[src/rtl/rx_samp_sched.sv]
// rtl/rx_samp_sched.sv - round-robin scheduler for the rx sample-memory write port
//
// Purpose:
//   Shares the rx audio sample-memory write port among NCHAN DDC channels.
//   Per-channel sample-available pulses are latched as pending requests and
//   one enabled channel at a time is granted, round-robin. Each grant moves
//   three words (I, Q, third word). Completed rounds are counted, and buf_done
//   pulses once nrx_samps rounds have been written.
//
// Ports:
//   adc_clk     in   1       clock, all logic on posedge
//   reset       in   1       asynchronous active-high reset
//   chan_en     in   NCHAN   channel enable mask
//   nrx_samps   in   16      rounds per buffer (0 behaves as 1)
//   avail       in   NCHAN   per-channel new-sample pulse
//   clr_overrun in   1       clears the overrun flags
//   rd_sel      out  CHAN_W  granted channel index, held while idle
//   rd_getI     out  1       pop I word from the selected channel
//   rd_getQ     out  1       pop Q word from the selected channel
//   wr          out  1       sample memory write strobe
//   busy        out  1       a move is in progress
//   buf_done    out  1       one-cycle pulse when a buffer's rounds are written
//   count       out  16      rounds completed in the current buffer
//   overrun     out  NCHAN   sticky: avail while already pending
module rx_samp_sched #(
  parameter int NCHAN  = 8,
  parameter int CHAN_W = 3
) (
  input  logic              adc_clk,
  input  logic              reset,
  input  logic [NCHAN-1:0]  chan_en,
  input  logic [15:0]       nrx_samps,
  input  logic [NCHAN-1:0]  avail,
  input  logic              clr_overrun,
  output logic [CHAN_W-1:0] rd_sel,
  output logic              rd_getI,
  output logic              rd_getQ,
  output logic              wr,
  output logic              busy,
  output logic              buf_done,
  output logic [15:0]       count,
  output logic [NCHAN-1:0]  overrun
);

  typedef enum logic [2:0] {S_IDLE, S_W0, S_W1, S_W2, S_DONE} state_t;

  state_t            state_q, state_d;
  logic [NCHAN-1:0]  pending_q, pending_d;
  logic [NCHAN-1:0]  served_q, served_d;
  logic [NCHAN-1:0]  overrun_q, overrun_d;
  logic [CHAN_W-1:0] rr_ptr_q, rr_ptr_d;
  logic [CHAN_W-1:0] sel_q, sel_d;
  logic [15:0]       count_q, count_d;
  logic              buf_done_q, buf_done_d;
  logic              get_i_q, get_i_d;
  logic              get_q_q, get_q_d;
  logic              wr_q, wr_d;
  logic              busy_q, busy_d;

  logic [NCHAN-1:0]  req;
  logic [NCHAN-1:0]  grant_mask;
  logic [NCHAN-1:0]  served_sel;
  logic [CHAN_W:0]   scan_idx;
  logic [CHAN_W-1:0] pick;
  logic              pick_vld;
  logic              grant;
  logic              round_done;
  logic [16:0]       count_inc;
  logic [16:0]       limit;

  assign req = pending_q & chan_en;

  // Round-robin pick: first requester at or above rr_ptr, wrapping at NCHAN.
  always_comb begin
    pick     = '0;
    pick_vld = 1'b0;
    scan_idx = '0;
    for (int k = 0; k < NCHAN; k++) begin
      scan_idx = {1'b0, rr_ptr_q} + (CHAN_W+1)'(k);
      if (scan_idx >= (CHAN_W+1)'(NCHAN)) begin
        scan_idx = scan_idx - (CHAN_W+1)'(NCHAN);
      end
      if (!pick_vld && req[scan_idx[CHAN_W-1:0]]) begin
        pick_vld = 1'b1;
        pick     = scan_idx[CHAN_W-1:0];
      end
    end
  end

  assign grant      = (state_q == S_IDLE) && pick_vld;
  assign grant_mask = grant ? (NCHAN'(1) << pick) : '0;
  assign served_sel = served_q | (NCHAN'(1) << sel_q);
  // A channel whose enable dropped must not hold the round open, so only
  // enabled bits are compared.
  assign round_done = (served_sel & chan_en) == chan_en;
  assign count_inc  = {1'b0, count_q} + 17'd1;
  assign limit      = (nrx_samps == 16'd0) ? 17'd1 : {1'b0, nrx_samps};

  // FSM: state register
  always_ff @(posedge adc_clk or posedge reset) begin
    if (reset) begin
      state_q <= S_IDLE;
    end else begin
      state_q <= state_d;
    end
  end

  // FSM: next state
  always_comb begin
    state_d = state_q;
    case (state_q)
      S_IDLE:  if (pick_vld) state_d = S_W0;
      S_W0:    state_d = S_W1;
      S_W1:    state_d = S_W2;
      S_W2:    state_d = S_DONE;
      S_DONE:  state_d = S_IDLE;
      default: state_d = S_IDLE;
    endcase
  end

  // FSM: outputs, decoded from the next state so the registered strobes
  // line up with the state they belong to.
  always_comb begin
    get_i_d = (state_d == S_W0);
    get_q_d = (state_d == S_W1);
    wr_d    = (state_d == S_W0) || (state_d == S_W1) || (state_d == S_W2);
    busy_d  = (state_d != S_IDLE);
  end

  // Request, round and buffer bookkeeping.
  always_comb begin
    // New avail wins over the grant clear of the same cycle.
    pending_d  = (pending_q & ~grant_mask) | avail;
    overrun_d  = clr_overrun ? '0 : (overrun_q | (avail & pending_q & ~grant_mask));
    sel_d      = grant ? pick : sel_q;
    served_d   = served_q;
    rr_ptr_d   = rr_ptr_q;
    count_d    = count_q;
    buf_done_d = 1'b0;
    if (state_q == S_DONE) begin
      rr_ptr_d = (sel_q == CHAN_W'(NCHAN-1)) ? '0 : sel_q + CHAN_W'(1);
      if (round_done) begin
        served_d = '0;
        if (count_inc >= limit) begin
          buf_done_d = 1'b1;
          count_d    = '0;
        end else begin
          count_d = count_inc[15:0];
        end
      end else begin
        served_d = served_sel;
      end
    end
    served_d = served_d & chan_en;
  end

  always_ff @(posedge adc_clk or posedge reset) begin
    if (reset) begin
      pending_q  <= '0;
      served_q   <= '0;
      overrun_q  <= '0;
      rr_ptr_q   <= '0;
      sel_q      <= '0;
      count_q    <= '0;
      buf_done_q <= 1'b0;
      get_i_q    <= 1'b0;
      get_q_q    <= 1'b0;
      wr_q       <= 1'b0;
      busy_q     <= 1'b0;
    end else begin
      pending_q  <= pending_d;
      served_q   <= served_d;
      overrun_q  <= overrun_d;
      rr_ptr_q   <= rr_ptr_d;
      sel_q      <= sel_d;
      count_q    <= count_d;
      buf_done_q <= buf_done_d;
      get_i_q    <= get_i_d;
      get_q_q    <= get_q_d;
      wr_q       <= wr_d;
      busy_q     <= busy_d;
    end
  end

  assign rd_sel   = sel_q;
  assign rd_getI  = get_i_q;
  assign rd_getQ  = get_q_q;
  assign wr       = wr_q;
  assign busy     = busy_q;
  assign buf_done = buf_done_q;
  assign count    = count_q;
  assign overrun  = overrun_q;

endmodule

[config.mk]
export PLATFORM = asap7
export DESIGN_NAME = rx_samp_sched
export DESIGN_NICKNAME = d
export VERILOG_FILES = /design/src/rtl/rx_samp_sched.sv
export SDC_FILE = /design/constraint.sdc
export NUM_CORES = 1
export LEC_CHECK = 0
export BUFFER_PORTS_ARGS = -buffer_cell BUFx2_ASAP7_75t_R
export CAP_MARGIN = 10
export CORE_ASPECT_RATIO = 1.25
export CORE_UTILIZATION = 42
export CORNER = WC
export CTS_CLUSTER_SIZE = 24
export DETAILED_ROUTE_END_ITERATION = 8
export GPL_ROUTABILITY_DRIVEN = 0
export PLACE_DENSITY_LB_ADDON = 0.2
export SLEW_MARGIN = 0
export SYNTH_ARGS = -nofsm -noshare
export SYNTH_HDL_FRONTEND = slang
export SYNTH_SLANG_ARGS = --single-unit
[constraint.sdc]
# times in ps, capacitances in fF
create_clock -name adc_clk -period 2160 [get_ports adc_clk]
set_clock_uncertainty 5 [all_clocks]
set_input_delay 432 -clock adc_clk [delete_from_list [all_inputs] [get_ports adc_clk]]
set_output_delay 432 -clock adc_clk [all_outputs]
set_load 1 [all_outputs]
==> results by group, run 1 <==
Yosys
  – Main combinational cell family by area after synthesis: simple AND/OR/NAND/NOR gates
  – Compound-gate portion of the synthesized area: 27.9%
  – YS warnings: 1
  – Post-synth top area cell: DFFASRHQNx1
  – Sequential fraction of the synthesis area: 29.8%
  – Adder-cell share of the synthesized area: 0.763%
  – Post-synth ARST share: 100%
  – Share of the synthesized area in the top cell type: 29.8%
  – Syn Inst Count: 551
  – Top FF cell, synth: DFFASRHQNx1
  – Simple-gate area share of the yosys netlist: 28.1%
  – Number of synthesized register bits: 54
  – Synth Area per Inst: 0.125 sq um
  – Mapped Area: 68.8 sq um
  – Distinct cells, synth: 41
  – Count leader, synth: INVx1
  – Top cells by count, synth: INVx1, DFFASRHQNx1, OR3x1
  – XOR/XNOR share of the synthesized area: 5.15%
  – Top cells by area, synth: DFFASRHQNx1, OR3x1, AND3x1, INVx1, XNOR2x2

Routing
  – Starting DRT DRC Count: 123
  – Pre-antenna DRT Iters: 4
  – Vias: 5638
  – DRC: 0
  – Final wirelength: 1660 um
  – Via density: 7.48
  – ANT nets after route: 0
  – Avg WL per Cell: 2.20 um

Die
  – Row Count: 52
  – Chip width: 13.4 um
  – Die height: 16.3 um
  – Die Footprint: 219 sq um
  – IO Pins: 67
  – Core area: 160 sq um
  – Starting Density: 43.0%

Worst setup path
  – Crit path DAT: 1002 ps
  – CP max-delay cell: OR5x1
  – Worst EP required: 2214 ps
  – Largest stage delay, worst path: 82 ps
  – CP most frequent cell: AND2x2
  – Startpoint Class: primary input
  – Critical-path cell list: BUFx2 -> AND3x1 -> OA33x2 -> AND2x2 -> OR5x1 -> OR3x1 -> NAND2x2 -> INVx2 -> OA211x2 -> AND2x2 -> AOI211x1 -> OA21x2
  – CP Class: primary input to flop
  – Crit path capture type: flop
  – Worst Path Max Fanout: 6

CTS
  – Number of setup buffers added after CTS: 0
  – Skew-Pair Late Insertion Delay: 88 ps
  – CTS resizes: 0
  – Worst-path clk slew: 45 ps
  – Hold-fix buffers, CTS: 0
  – CTS tree: built
  – Clock root cell: BUFx4
  – H-tree depth: 2
  – Sink Count: 54
  – CTS Buffer Depth: 2
  – CTS Buf Count: 5

Run status
  – Status: completed

Pwr
  – Lkg Pwr: 788 nW
  – Reg power frac: 21.1%
  – Combinational Power Share: 70.9%
  – Clock power frac: 8.0%
  – Net switching power: 0.0000776 W
  – Pint: 0.0000844 W
  – Overall power: 0.000163 W
  – Switching fraction of total power: 47.7%
  – Pwr Density: 2100 nW/um^2
  – Peak VDD IR: 0.641 mV

STA
  – Setup tns final: 0 ps
  – Final setup fails: 0
  – Final worst path period need: 948 ps
  – Period utilization: 43.9%
  – Slew HR: 38.0%
  – Fmax achieved: 1050 MHz
  – Worst Tran Pin Value: 198 ps
  – Unrepaired setup endpoints after global routing: false
  – Slew Viols, Final: 0
  – Hold Fails Final Rpt: 0

Finish
  – N_diodes: 0
  – Nets: 684
  – Share of cells above drive strength 1: 32.5%
  – Area growth syn-to-layout: 12.9%
  – Filler Cells Inserted: 908
  – Area occupied by multi-input gates: 42.6 sq um
  – Sequential cell area: 20.5 sq um

Global route
  – Total track usage: 9.20%
  – Pin count of the biggest net entering global routing: 29
  – First-pass GRT wire length: 2610 um
  – Vias in the first global route: 5236
  – GRT Residual Overflow: 0

Run
  – Max-Cap Viols: 0

Placement
  – IO Port Bufs: 66
  – DPL Wire Length: 1320 um

Worst hold path
  – Worst Hold Class: flop to flop
==> cells by family after synthesis <==
family	Yosys count
AO/OA/AOI/OAI	155
XOR/XNOR	22
adder cells (fa/ha/maj)	4
buffers and inverters	105
flip-flops	54
other	1
AND/OR/NAND/NOR	210
==> routing by layer <==
metal  up-vias  routed length [um]  GRT usage, %
M1        2112                   -             -
M2        3140                 561          18.9
M3         335                 920          21.2
M4          51                 125          1.62
M5           0                  55          2.48
M6           0                   0             0
M7           -                   0             0
==> layout by cell type (no fill, tap or decap), drive strengths merged, types with 22 or more instances in the layout <==
cell       instances
NAND2             24
NOR2              22
AO21              28
INV               73
OR3               43
DFFASRHQN         54
OR2               23
AND2              22
BUF               78
TIEHI             54
OA21              28
AND3              40
==> worst max-delay path: cells and delay by family <==
kind                   cells  cell delay (ps)
buffers and inverters      2               57
AOI/OAI and AO/OA          4              199
and+or+nand+nor            6              312
==> state kept, by name, indices dropped and copies added, names as in the netlist, 3 cells and up <==
name,cells
count,16
overrun,8
pending_q,8
rd_sel,3
rr_ptr_q,3
served_q,8
state_q,3
==> through the flow <==
stage	setup WS (ps)	hold WS (ps)	instance area [sq um]	utilization [%]	instances
after floorplan	1196	74.6	71.1	-	604
after global placement	1135	78.7	76.8	48.0	746
after detailed placement	1124	80.1	76.8	48.0	746
after CTS	1219	79.5	77.7	48.6	754
after global routing	1201	82.7	77.7	48.6	754
final	1212	79.8	77.7	48.6	754
==> worst paths after layout <==
check	depth (start not counted)	startpoint	end	slack (ps)
max	12	chan_en[2]	overrun[3]$_DFF_PP0_	1212
min	1	overrun[7]$_DFF_PP0_	overrun[7]$_DFF_PP0_	80
max reg2reg	13	rr_ptr_q[1]$_DFFE_PP0P_	overrun[3]$_DFF_PP0_	1279
min reg2reg	1	overrun[7]$_DFF_PP0_	overrun[7]$_DFF_PP0_	80
max in group asynchronous	3	reset	rd_sel[1]$_DFFE_PP0P_	1588
min in group asynchronous	2	reset	count[11]$_DFFE_PP0P_	378
==> final cells by class <==
type                    count  share of cell area, %
well taps                 104                   3.90
repair buffers             71                   6.66
inverters                  72                   4.11
multi-input cells         391                   54.8
flip-flops and latches     54                   26.4
clock buffers               7                   1.01
clock inverters             1                  0.131
tie cells                  54                   3.04
==> power by group through the flow <==
stage | Combinational (W) | Sequential [W] | Clock (W)
2_1_floorplan | 0.000101 | 0.0000316 | 0
3_3_place_gp | 0.000113 | 0.0000349 | 0
3_5_place_dp | 0.000114 | 0.0000349 | 0
4_1_cts | 0.000114 | 0.0000343 | 0.0000133
5_1_grt | 0.000120 | 0.0000348 | 0.0000139
6_report | 0.000115 | 0.0000343 | 0.0000130
(Power assumes the default switching activity.)
==> run 2, diff against run 1 <==
ABC_AREA = 1   (was unset)
clock period = 860 ps   (was 2160 ps; I/O delays follow)
==> results by group, run 2 <==
STA
  – Slew HR: 21.4% (was 38.0%)
  – Period utilization: 91.2%
  – Unrepaired setup endpoints after global routing: false (unchanged)
  – Slew Viols, Final: 0 (unchanged)
  – Fmax achieved: 1280 MHz
  – Final setup fails: 0 (unchanged)
  – Final worst path period need: 784 ps
  – Hold Fails Final Rpt: 0 (unchanged)
  – Setup tns final: 0 ps (unchanged)
  – Worst Tran Pin Value: 252 ps (was 198 ps)

Pwr
  – Lkg Pwr: 849 nW (was 788 nW)
  – Pwr Density: 5100 nW/um^2 (was 2100 nW/um^2)
  – Peak VDD IR: 1.62 mV (was 0.641 mV)

Routing
  – Via density: 6.57 (was 7.48)
  – Starting DRT DRC Count: 99 (was 123)
  – M4 routed wirelength: 107 um (was 125 um)
  – Pre-antenna DRT Iters: 3 (was 4)
  – DRC: 0 (unchanged)
  – Avg WL per Cell: 1.92 um (was 2.20 um)
  – ANT nets after route: 0 (unchanged)
  – Vias: 5534 (was 5638)
  – M2 wire length: 548 um (was 561 um)
  – M3 Wirelength: 915 um (was 920 um)
  – Final wirelength: 1620 um (was 1660 um)

Finish
  – Share of cells above drive strength 1: 22.0% (was 32.5%)
  – Commonest non-fill, non-tap cell in the layout: INVx1 (was BUFx2)
  – Area growth syn-to-layout: 12.1% (was 12.9%)
  – Max reg flops: 16 (unchanged)
  – N_diodes: 0 (unchanged)
  – Filler Cells Inserted: 1002 (was 908)
  – Design area: 84.5 sq um (was 77.7 sq um)
  – Commonest non-fill, non-tap cells in the layout: INVx1, OAI21x1, BUFx2, NAND2x1, NOR2x1 (was BUFx2, INVx1, DFFASRHQNx1, TIEHIx1, OR3x1)
  – Nets: 767 (was 684)

Worst setup path
  – R2R Path Start: rr_ptr_q[0]$_DFFE_PP0P_ (was rr_ptr_q[1]$_DFFE_PP0P_)
  – CP most frequent cell: NOR2x1 (was AND2x2)
  – Worst EP required: 915 ps (was 2214 ps)
  – Critical path endpoint: pending_q[2]$_DFF_PP0_ (was overrun[3]$_DFF_PP0_)
  – R2R depth: 15 (was 13)
  – Reg2reg setup slack: 76 ps (was 1279 ps)
  – Reg2reg end: pending_q[2]$_DFF_PP0_ (was overrun[3]$_DFF_PP0_)
  – Critical-path cell list: BUFx3 -> AOI21x1 -> OAI21x1 -> AOI21x1 -> NOR2x1 -> NOR2x1 -> NAND3x1 -> AOI21x1 -> NOR2x1 -> NOR2x1 -> NAND2x1 -> NOR2x1 -> NAND2x2 -> OAI21x1 -> NAND2x2 (was BUFx2 -> AND3x1 -> OA33x2 -> AND2x2 -> OR5x1 -> OR3x1 -> NAND2x2 -> INVx2 -> OA211x2 -> AND2x2 -> AOI211x1 -> OA21x2)
  – Crit path capture type: flop (unchanged)
  – Worst Path Max Fanout: 20 (was 6)
  – Crit path DAT: 839 ps (was 1002 ps)
  – Startpoint Class: flop (was primary input)
  – CP Launch Point: rr_ptr_q[0]$_DFFE_PP0P_ (was chan_en[2])
  – CP Class: flop to flop (was primary input to flop)
  – Largest stage delay, worst path: 157 ps (was 82 ps)
  – CP max-delay cell: DFFASRHQNx1 (was OR5x1)

Yosys
  – Number of synthesized register bits: 54 (unchanged)
  – Distinct cells, synth: 41 (unchanged)
  – Count leader, synth: INVx1 (unchanged)
  – Top FF cell, synth: DFFASRHQNx1 (unchanged)
  – Post-synth top area cell: DFFASRHQNx1 (unchanged)
  – YS warnings: 1 (unchanged)
  – Share of the synthesized area in the top cell type: 27.2% (was 29.8%)
  – Synth Area per Inst: 0.122 sq um (was 0.125 sq um)
  – Top cells by count, synth: INVx1, OAI21x1, NAND2x1 (was INVx1, DFFASRHQNx1, OR3x1)
  – Mapped Area: 75.4 sq um (was 68.8 sq um)
  – Syn Inst Count: 620 (was 551)
  – Sequential fraction of the synthesis area: 27.2% (was 29.8%)
  – Top cells by area, synth: DFFASRHQNx1, OAI21x1, AOI21x1, NAND2x1, NOR2x1 (was DFFASRHQNx1, OR3x1, AND3x1, INVx1, XNOR2x2)
  – Post-synth ARST share: 100% (unchanged)

CTS
  – CTS resizes: 0 (unchanged)
  – Clock root cell: BUFx4 (unchanged)
  – CTS tree: built (unchanged)
  – Skew-Pair Late Insertion Delay: 86 ps (was 88 ps)
  – H-tree depth: 2 (unchanged)
  – Hold-fix buffers, CTS: 0 (unchanged)
  – Number of setup buffers added after CTS: 0 (unchanged)
  – Worst-path clk slew: 47 ps (was 45 ps)
  – Sink Count: 54 (unchanged)
  – CTS Buffer Depth: 2 (unchanged)
  – CTS Buf Count: 5 (unchanged)

Placement
  – Placed cell area: 83.6 sq um (was 76.8 sq um)
  – IO Port Bufs: 66 (unchanged)
  – DPL Wire Length: 1350 um (was 1320 um)

Die
  – IO Pins: 67 (unchanged)
  – Chip width: 14.0 um (was 13.4 um)
  – Row Count: 55 (was 52)
  – Die Footprint: 237 sq um (was 219 sq um)
  – Starting Density: 42.5% (was 43.0%)
  – Die height: 17.0 um (was 16.3 um)
  – Core area: 177 sq um (was 160 sq um)

Worst hold path
  – Worst Hold Class: flop to flop (unchanged)
  – Hold Crit Start: overrun[0]$_DFF_PP0_ (was overrun[7]$_DFF_PP0_)

Run status
  – Status: completed (unchanged)

Run
  – Max-Cap Viols: 0 (unchanged)

Global route
  – Pin count of the biggest net entering global routing: 37 (was 29)
  – GRT Residual Overflow: 0 (unchanged)
  – Total track usage: 8.42% (was 9.20%)
  – Vias in the first global route: 5242 (was 5236)
  – First-pass GRT wire length: 2560 um (was 2610 um)
run 2: how the worst min path moves through the flow:
stage / endpoint / slack (ps) / cells past startpoint
after global placement: overrun[4]$_DFF_PP0_ / 80 / 1
final: overrun[0]$_DFF_PP0_ / 80 / 1
after floorplan: overrun[4]$_DFF_PP0_ / 76 / 1
after global routing: overrun[1]$_DFF_PP0_ / 83 / 1
after CTS: overrun[2]$_DFF_PP0_ / 81 / 1
after detailed placement: overrun[7]$_DFF_PP0_ / 80 / 1
run 2: where the power goes:
part	switching [W]	internal, W
Clock	0.0000192	0.0000129
Sequential	0.0000195	0.0000629
Combinational	0.000212	0.000104
run 2: final cells by class:
type	count	area [sq um]	area share, %
clock buffers	6	0.714	0.846
clock inverters	1	0.117	0.138
inverters	112	5.12	6.06
multi-input cells	433	47.2	55.9
flip-flops and latches	54	20.5	24.2
well taps	110	3.21	3.80
tie cells	54	2.36	2.80
repair buffers	72	5.26	6.23
run 2: per-stage QoR:
step | std cells | power [W] | setup slack, ps | utilization (%) | hold slack (ps)
5_1_grt | 842 | 0.000448 | 46.1 | 47.7 | 83.3
2_1_floorplan | 673 | 0.000369 | 213 | - | 76.4
3_5_place_dp | 835 | 0.000399 | 89.5 | 47.2 | 79.9
3_3_place_gp | 835 | 0.000396 | 99.5 | 47.2 | 79.7
6_report | 842 | 0.000431 | 75.8 | 47.7 | 79.7
4_1_cts | 842 | 0.000431 | 83.9 | 47.7 | 80.8
run 2: logic make-up after synthesis:
logic type / Yosys count / synth area share, %
xor+xnor: 16 / 3.42
simple gates: 240 / 32.5
flops: 54 / 27.2
buf+inv: 132 / 10.1
fa+ha+maj: 2 / 0.348
compound gates: 175 / 26.4
other cells: 1 / 0.0580
run 2: worst max-delay path, delay by kind of cell (launching register included):
kind,cells,cell delay (ps)
flip-flops,1,157
AO/OA/AOI/OAI,5,161
buffers and inverters,1,109
AND/OR/NAND/NOR,9,319
run 2: layer usage:
| metal | GRT usage [%] | part of all wire (%) | up-vias |
|---|---|---|---|
| M1 | - | - | 2163 |
| M7 | 0 | 0 | - |
| M5 | 1.95 | 2.9 | 0 |
| M3 | 20.3 | 57 | 243 |
| M4 | 1.50 | 6.6 | 39 |
| M6 | 0 | 0 | 0 |
| M2 | 16.6 | 34 | 3089 |
==> run 3, diff against run 2 <==
ABC_AREA = unset   (was 1)
==> results by group, run 3 (synthesis results as in run 1) <==
Placement
  – Dpl ws: 70.9 ps (was 89.5 ps)
  – Placed cell area: 77.2 sq um (was 83.6 sq um)
  – DP Cell Count: 750 (was 835)
  – IO Port Bufs: 66 (unchanged)
  – DPL Wire Length: 1260 um (was 1350 um)

Run
  – Max-Cap Viols: 0 (unchanged)

Finish
  – Max reg flops: 16 (unchanged)
  – Nets: 688 (was 767)
  – Sequential cell area: 20.5 sq um (unchanged)
  – Filler Cells Inserted: 862 (was 1002)
  – Commonest non-fill, non-tap cells in the layout: BUFx2, INVx1, DFFASRHQNx1, TIEHIx1, OR3x1 (was INVx1, OAI21x1, BUFx2, NAND2x1, NOR2x1)
  – Fin cells: 758 (was 842)
  – Area occupied by multi-input gates: 42.6 sq um (was 47.2 sq um)
  – N_diodes: 0 (unchanged)
  – Design area: 78.1 sq um (was 84.5 sq um)
  – Share of cells above drive strength 1: 32.9% (was 22.0%)
  – Area growth syn-to-layout: 13.5% (was 12.1%)
  – Commonest non-fill, non-tap cell in the layout: BUFx2 (was INVx1)

Global route
  – Vias in the first global route: 5209 (was 5242)
  – First-pass GRT wire length: 2520 um (was 2560 um)
  – GRT Residual Overflow: 0 (unchanged)
  – Pin count of the biggest net entering global routing: 29 (was 37)
  – Total track usage: 8.82% (was 8.42%)

Routing
  – Starting DRT DRC Count: 170 (was 99)
  – Via density: 7.35 (was 6.57)
  – Final wirelength: 1570 um (was 1620 um)
  – Vias: 5574 (was 5534)
  – DRC: 0 (unchanged)
  – Avg WL per Cell: 2.07 um (was 1.92 um)
  – Pre-antenna DRT Iters: 4 (was 3)
  – ANT nets after route: 0 (unchanged)

Die
  – Chip width: 13.4 um (was 14.0 um)
  – Die Footprint: 219 sq um (was 237 sq um)
  – Row Count: 52 (was 55)
  – Die height: 16.3 um (was 17.0 um)
  – IO Pins: 67 (unchanged)
  – Core area: 160 sq um (was 177 sq um)
  – Starting Density: 43.0% (was 42.5%)

STA
  – Worst Tran Pin Value: 191 ps (was 252 ps)
  – Final hold slack: 79.7 ps (about the same)
  – Slew Viols, Final: 0 (unchanged)
  – Period utilization: 92.2% (was 91.2%)
  – Fmax achieved: 1260 MHz (was 1280 MHz)
  – Unrepaired setup endpoints after global routing: false (unchanged)
  – Worst setup margin: 67.1 ps (was 75.8 ps)
  – Slew HR: 40.2% (was 21.4%)
  – Final worst path period need: 793 ps (was 784 ps)
  – Hold Fails Final Rpt: 0 (unchanged)
  – Final setup fails: 0 (unchanged)
  – Setup tns final: 0 ps (unchanged)

Worst setup path
  – CP Class: flop to flop (unchanged)
  – Top delay family on crit path: simple AND/OR/NAND/NOR gates (unchanged)
  – Crit path capture type: flop (unchanged)
  – CP max-delay cell: DFFASRHQNx1 (unchanged)
  – Startpoint Class: flop (unchanged)
  – Critical-path cell list: INVx1 -> OR4x1 -> AND4x1 -> NOR2x1 -> OR5x1 -> OR3x1 -> NAND2x2 -> INVx2 -> OA211x2 -> AND2x2 -> AOI211x1 -> OA21x2 (was BUFx3 -> AOI21x1 -> OAI21x1 -> AOI21x1 -> NOR2x1 -> NOR2x1 -> NAND3x1 -> AOI21x1 -> NOR2x1 -> NOR2x1 -> NAND2x1 -> NOR2x1 -> NAND2x2 -> OAI21x1 -> NAND2x2)
  – Largest stage delay, worst path: 134 ps (was 157 ps)
  – Worst EP required: 921 ps (was 915 ps)
  – Worst Path Max Fanout: 14 (was 20)
  – Crit path DAT: 854 ps (was 839 ps)
  – WP buf/inv: 2 (was 1)

Worst hold path
  – Worst Hold Class: flop to flop (unchanged)

CTS
  – CTS resizes: 0 (unchanged)
  – Skew-Pair Late Insertion Delay: 90 ps (was 86 ps)
  – CTS Buffer Depth: 2 (unchanged)
  – Number of setup buffers added after CTS: 0 (unchanged)
  – Worst-path clk slew: 53 ps (was 47 ps)
  – CTS tree: built (unchanged)
  – CTS Buf Count: 5 (unchanged)
  – H-tree depth: 2 (unchanged)
  – Clock root cell: BUFx4 (unchanged)
  – Hold-fix buffers, CTS: 0 (unchanged)
  – Sink Count: 54 (unchanged)

Run status
  – Status: completed (unchanged)

Pwr
  – Peak VDD IR: 1.31 mV (was 1.62 mV)
  – Pwr Density: 5200 nW/um^2 (was 5100 nW/um^2)
  – Lkg Pwr: 797 nW (was 849 nW)
==> run 3: cell count changes in the layout (fill, tap and decap cells not counted), moves of 15 or more <==
cell	change
AOI21x1	-45
OAI21x1	-69
NAND2x1	-46
OR3x1	+30
OR2x2	+15
OA211x2	+15
NOR2x1	-39
XNOR2x2	+16
INVx1	-30
OA21x2	+17
OR4x1	+19
==> run 3: report_power, final <==
part            total, W  internal [W]  switching, W
logic           0.000291      0.000132      0.000158
clock network  0.0000313     0.0000105     0.0000208
registers      0.0000835     0.0000672     0.0000162
total           0.000406      0.000210      0.000195
==> run 3: area by class of cell <==
class                      instances  share of cell area, %
clock buffer                       5                  0.653
clock inverter                     3                  0.448
inverter                          72                   4.09
multi-input combinational        391                   54.5
sequential                        54                   26.2
tap                              104                   3.88
tie                               54                   3.02
timing repair buffer              75                   7.19
==> run 3: final timing paths <==
| path | slack [ps] | from | cells after the start | end |
|---|---|---|---|---|
| worst max register to register | 67 | rr_ptr_q[1]$_DFFE_PP0P_ | 12 | overrun[1]$_DFF_PP0_ |
| max in group asynchronous | 549 | reset | 3 | busy$_DFF_PP0_ |
| worst min-delay path | 80 | overrun[7]$_DFF_PP0_ | 1 | overrun[7]$_DFF_PP0_ |
| worst max-delay path | 67 | rr_ptr_q[1]$_DFFE_PP0P_ | 12 | overrun[1]$_DFF_PP0_ |
| min in group asynchronous | 112 | reset | 2 | overrun[3]$_DFF_PP0_ |
| worst min register to register | 80 | overrun[7]$_DFF_PP0_ | 1 | overrun[7]$_DFF_PP0_ |
==> run 3: per-layer routing <==
layer  part of all wire [%]  track usage [%]  wire, um
M7                        0                0         0
M3                       55             20.1       859
M6                        0                0         0
M4                      6.9             1.52       109
M5                      3.2             2.46        51
M2                       35             18.4       551
==> run 3: worst register-to-register path, stage delays in order, from the launching register on <==
cell         delay [ps]
DFFASRHQNx1         134
INVx1                97
OR4x1                49
AND4x1               65
NOR2x1               38
OR5x1                86
OR3x1                61
NAND2x2              42
INVx2                28
OA211x2              65
AND2x2               41
AOI211x1             24
OA21x2               38
==> run 3: through the flow <==
stage               util [%]  total power (W)
floorplan                  -         0.000331
global placement        48.3         0.000373
detailed placement      48.3         0.000373
CTS                     48.8         0.000405
global route            48.8         0.000422
finish                  48.8         0.000406
